`config.mk`:
```
export PLATFORM = ihp-sg13g2
export DESIGN_NAME = sha1_hash
export DESIGN_NICKNAME = d
export VERILOG_FILES = /design/src/rtl/sha1_hash.sv
export SDC_FILE = /design/constraint.sdc
export NUM_CORES = 2
export LEC_CHECK = 0
export ABC_AREA = 1
export BUFFER_PORTS_ARGS = -buffer_cell sg13g2_buf_2
export CAP_MARGIN = 20
export CORE_ASPECT_RATIO = 1.2
export CORE_UTILIZATION = 50
export DETAILED_ROUTE_END_ITERATION = 16
export PLACE_DENSITY = 0.71
export SLEW_MARGIN = 20
export SYNTH_ARGS = -nofsm -noshare
export SYNTH_HDL_FRONTEND = slang
export SYNTH_SLANG_ARGS = --single-unit
```
`constraint.sdc`:
```
create_clock -name clk -period 3.4 [get_ports clk]
set_input_delay 0.17 -clock clk [delete_from_list [all_inputs] [get_ports clk]]
set_output_delay 0.17 -clock clk [all_outputs]
set_load 0.005 [all_outputs]
```
`src/rtl/sha1_hash.sv`:
```
// Sequential SHA-1 engine: one compression round per clock over NUM pre-padded
// 512-bit blocks presented in parallel; digest returned on sha_res with a done pulse.
module sha1_hash #(
  parameter int NUM = 1
) (
  input  logic               clk,
  input  logic               rst_n,
  input  logic               start,
  input  logic [NUM*512-1:0] data,
  output logic               busy,
  output logic               done,
  output logic [159:0]       sha_res
);

  localparam int BW = $clog2(NUM + 1);
  localparam logic [159:0] IV = 160'h67452301_EFCDAB89_98BADCFE_10325476_C3D2E1F0;

  typedef enum logic [1:0] {S_IDLE, S_ROUND, S_FINAL} state_t;

  state_t             state_q;
  logic [6:0]         rnd_q;
  logic [BW-1:0]      blk_q;
  logic [31:0]        h_q [5];
  logic [31:0]        a_q, b_q, c_q, d_q, e_q;
  logic [31:0]        w_q [16];
  logic [NUM*512-1:0] data_q;
  logic               busy_q, done_q;
  logic [159:0]       res_q;

  logic [31:0]  f_d, k_d, temp_d, wnew_d, wx_d;
  logic [31:0]  hsum_d [5];
  logic [511:0] first_blk, next_blk;

  assign first_blk = data[NUM*512-1 -: 512];
  // data_q is kept pre-shifted so the next block to load always sits in the top 512 bits.
  assign next_blk  = data_q[NUM*512-1 -: 512];

  always_comb begin
    f_d = '0;
    k_d = '0;
    if (rnd_q < 7'd20) begin
      f_d = (b_q & c_q) | (~b_q & d_q);
      k_d = 32'h5A827999;
    end else if (rnd_q < 7'd40) begin
      f_d = b_q ^ c_q ^ d_q;
      k_d = 32'h6ED9EBA1;
    end else if (rnd_q < 7'd60) begin
      f_d = (b_q & c_q) | (b_q & d_q) | (c_q & d_q);
      k_d = 32'h8F1BBCDC;
    end else begin
      f_d = b_q ^ c_q ^ d_q;
      k_d = 32'hCA62C1D6;
    end
    temp_d    = {a_q[26:0], a_q[31:27]} + f_d + e_q + k_d + w_q[0];
    wx_d      = w_q[13] ^ w_q[8] ^ w_q[2] ^ w_q[0];
    wnew_d    = {wx_d[30:0], wx_d[31]};
    hsum_d[0] = h_q[0] + a_q;
    hsum_d[1] = h_q[1] + b_q;
    hsum_d[2] = h_q[2] + c_q;
    hsum_d[3] = h_q[3] + d_q;
    hsum_d[4] = h_q[4] + e_q;
  end

  always_ff @(posedge clk or negedge rst_n) begin
    if (!rst_n) begin
      state_q <= S_IDLE;
      rnd_q   <= '0;
      blk_q   <= '0;
      a_q     <= '0;
      b_q     <= '0;
      c_q     <= '0;
      d_q     <= '0;
      e_q     <= '0;
      data_q  <= '0;
      busy_q  <= 1'b0;
      done_q  <= 1'b0;
      res_q   <= '0;
      for (int unsigned i = 0; i < 5; i++) h_q[i] <= '0;
      for (int unsigned i = 0; i < 16; i++) w_q[i] <= '0;
    end else begin
      done_q <= 1'b0;
      unique case (state_q)
        S_IDLE: begin
          if (start) begin
            for (int unsigned i = 0; i < 5; i++) h_q[i] <= IV[159-32*i -: 32];
            a_q    <= IV[159:128];
            b_q    <= IV[127:96];
            c_q    <= IV[95:64];
            d_q    <= IV[63:32];
            e_q    <= IV[31:0];
            for (int unsigned i = 0; i < 16; i++) w_q[i] <= first_blk[511-32*i -: 32];
            data_q  <= data << 512;
            rnd_q   <= '0;
            blk_q   <= '0;
            busy_q  <= 1'b1;
            state_q <= S_ROUND;
          end
        end
        S_ROUND: begin
          a_q <= temp_d;
          b_q <= a_q;
          c_q <= {b_q[1:0], b_q[31:2]};
          d_q <= c_q;
          e_q <= d_q;
          for (int unsigned i = 0; i < 15; i++) w_q[i] <= w_q[i+1];
          w_q[15] <= wnew_d;
          if (rnd_q == 7'd79) state_q <= S_FINAL;
          else rnd_q <= rnd_q + 7'd1;
        end
        S_FINAL: begin
          for (int unsigned i = 0; i < 5; i++) h_q[i] <= hsum_d[i];
          if (blk_q == BW'(NUM - 1)) begin
            res_q   <= {hsum_d[0], hsum_d[1], hsum_d[2], hsum_d[3], hsum_d[4]};
            done_q  <= 1'b1;
            busy_q  <= 1'b0;
            state_q <= S_IDLE;
          end else begin
            a_q <= hsum_d[0];
            b_q <= hsum_d[1];
            c_q <= hsum_d[2];
            d_q <= hsum_d[3];
            e_q <= hsum_d[4];
            for (int unsigned i = 0; i < 16; i++) w_q[i] <= next_blk[511-32*i -: 32];
            data_q  <= data_q << 512;
            blk_q   <= blk_q + BW'(1);
            rnd_q   <= '0;
            state_q <= S_ROUND;
          end
        end
        default: state_q <= S_IDLE;
      endcase
    end
  end

  assign busy    = busy_q;
  assign done    = done_q;
  assign sha_res = res_q;

endmodule

```
==> reports/summary.txt <==
outcome: finished with violations
failing checks: max-fanout violations, negative setup slack
drt pass-1 iters: 5
clk root buf: buf_16
crit path buf inv count: 26
Mapped Cells: 6768
vias in the first global route: 56970
nets: 9626
crit path from: b_q[1]
RePlAce Congestion: 0.6745
critical path required time: 3.69 ns
DR WL/cell: 35.04 microns
RSZ-0062 raised after global routing: true
via count: 59970
routed vias/inst: 6.580
CP Max Fanout: 3
row count: 128
Mean Syn Cell Area: 14.62 sq um
global-route wire length before repair: 457.5 mm
CTS tree: done
Fillers: 8853
DP HPWL: 219.5 mm
Worst-Margin Slew: 0.7278 ns
Slowest-stage cell, CP: dfrbpq_2
R2R Path Start: b_q[1]
max-fanout violation count: 1
Hold Path Origin: data[89]
# Max-Cap Violations: 0
CP Data Arrival Time: 4.15 ns
Syn Nets: 7283
grt ovf: 0
fmax: 258.7 MHz
Worst-Skew Late Latency: 0.42 ns
worst setup margin: -0.4654 ns
routed wire length: 319.3 mm
dpl cells: 7939
yosys warns: 1
IO Count: 677
Metal4 routed wirelength: 39.98 mm
Max clock buf depth: 4
clk sink count: 1003
DRC viols: 0
# setup viols final: 84
post-layout util: 65.47%
H-tree depth: 5
top cell family by delay on the critical path: buffers and inverters
fin. max-slew vios: 0
Metal3 routed WL: 134.5 mm
port buffer count: 676
Pwr Density: 215.0 nW/um^2
Clock Skew: 0.02010 ns
synthesized cell area: 98930 sq um
pin count of the biggest net entering global routing: 17
Tapcells: 0
top cells by area, synth: dfrbpq_1 50%, o21ai_1 9.5%, inv_1 6.9%
final worst path period need: 3.865 ns
CP max stage delay: 0.21 ns
clock-pin slew on the worst setup and hold paths: 0.02 ns
Pleak: 5407 nW
total CTS buffers: 175
Hold Fails Final Rpt: 0
initial core utilization: 50.41%
DRT antenna net count: 0
Die Ht: 522.3 microns
total die area: 230400 sq um
Area Growth Syn to Fin: 29.87%
Metal2 wire length: 141.6 mm
Hold Path Class: in -> reg
leading area contributor after synthesis: dfrbpq_1
sequential share of the synthesized area: 49.68%
flops & latches, synth: 1003
GRT Util Overall: 17.34%
First DRT Iteration DRCs: 5535
fraction of layout cells with a size suffix above 1: 13.78%
Worst setup SP type: register
area fraction of the dominant cell type after synthesis: 49.68%
Die Span X: 441.1 microns
setup TNS: -17.44 ns
Synth cell types: 33
final worst-path cycle share: 113.7%
Core ar.: 196200 sq um
Setup CP Type: reg -> reg
initial antenna violation count: 1
most frequent CP cell: buf_1
VDD IR max: 9.603 mV
final std cells w/o fill: 9113
Slew headroom: 70.97%
Worst Setup End Kind: register
R2R Setup Slk: -0.47 ns
layer usage:
metal | share of wire, % | GRT usage [%]
Metal3 | 42 | 26.12
Metal4 | 13 | 3.505
Metal2 | 44 | 40.97
Metal5 | 1.0 | 0.4551
layout by cell type, fill, tap and decap left out, types with 126 or more instances in the layout:
cell	netlist	layout
buf_1	404	1349
buf_16	11	178
nand2_1	823	781
inv_1	1256	1254
nor2_1	200	195
xor2_1	196	196
xnor2_1	127	127
buf_2	7	747
dfrbpq_1	1003	992
nand3_1	184	184
a21oi_1	389	329
a22oi_1	519	519
dlygate4sd3_1	0	509
o21ai_1	1034	1034
nand2_2	99	141
nor2b_1	129	126
power breakdown:
part	total, mW	internal, mW	switching, mW
Sequential	15.2	15.2	0
Combinational	1.02	0.517	0.505
Clock	11.5	7.62	3.83
state kept, by name, summed over array words and instances (netlist names):
name,cells
e_q,32
w_q,512
b_q,32
done,1
rnd_q,7
state_q,2
d_q,32
busy,1
c_q,32
h_q,160
sha_res,160
a_q,32
Yosys cell counts:
cell type     n
a21o_1       72
nand2b_2     24
buf_1       404
buf_8        37
buf_4        13
nor2_2       12
a21oi_1     389
dfrbpq_1   1003
nor3_2        1
xor2_1      196
inv_2        14
nor2b_1     129
nand2_1     823
a22oi_1     519
and2_1       17
nand2b_1     82
xnor2_1     127
a221oi_1      4
nand2_2      99
nor3_1       19
inv_1      1256
nand4_1       7
nor2_1      200
inv_4         3
buf_2         7
or2_1         3
nor2b_2       1
o21ai_1    1034
nand3_1     184
nand3b_1     57
buf_16       11
and3_1        1
a21oi_2      20
worst min-delay path: stages:
cell and delay [ns]:
buf_2 0.08, inv_1 0.09, o21ai_1 0.09
final cells by class:
type,instances,area [sq um],area share [%]
flip-flops and latches,1003,49160,38.26
multi-input cells,4020,38780,30.19
repair buffers,2638,25490,19.84
clock buffers,178,8074,6.284
inverters,1273,6975,5.428
diodes,1,5.443,0.004236
per-stage QoR:
step                total power [mW]  setup WS (ns)  cell area [sq um]  hold slack [ns]
finish                         27.62        -0.4654             128500          0.06646
global route                   28.06        -0.6849             128500          0.01429
CTS                            27.44       -0.09130             127800         0.008724
detailed placement             15.81        -0.1724             107700           0.2827
global placement               15.81       -0.07666             107700           0.2807
floorplan                      15.32         0.2621              98930           0.2670
path summary, 6_finish.rpt:
check                          endpoint  cells past startpoint
setup / recovery           sha_res[109]                     43
hold / removal                  w_q[89]                      3
setup reg to reg           sha_res[109]                     43
hold reg to reg             sha_res[62]                      2
max in group asynchronous      w_q[110]                      6
min in group asynchronous      w_q[310]                      1
what timing repair did:
item | in CTS | in global routing
setup endpoints to repair | 38 | 131
endpoints found under the hold margin | 509 | 0
setup buffers | 495 | 245
hold buffers | 509 | 0
gates resized for setup | 37 | 159
pin swaps | 41 | 93
cloned | 0 | 0
cells by family (layout without fill, tap and decap cells):
logic type,count (synthesis),after routing,synth area share (%)
DFF,1003,1003,49.68
xor gates and xnor gates,323,323,4.740
and+or+nand+nor,1659,1659,13.91
other,0,1,0
buffers and inverters,1745,4089,11.65
AOI/OAI and AO/OA,2038,2038,20.02
No activity file was read; power rests on OpenSTA's default activity.
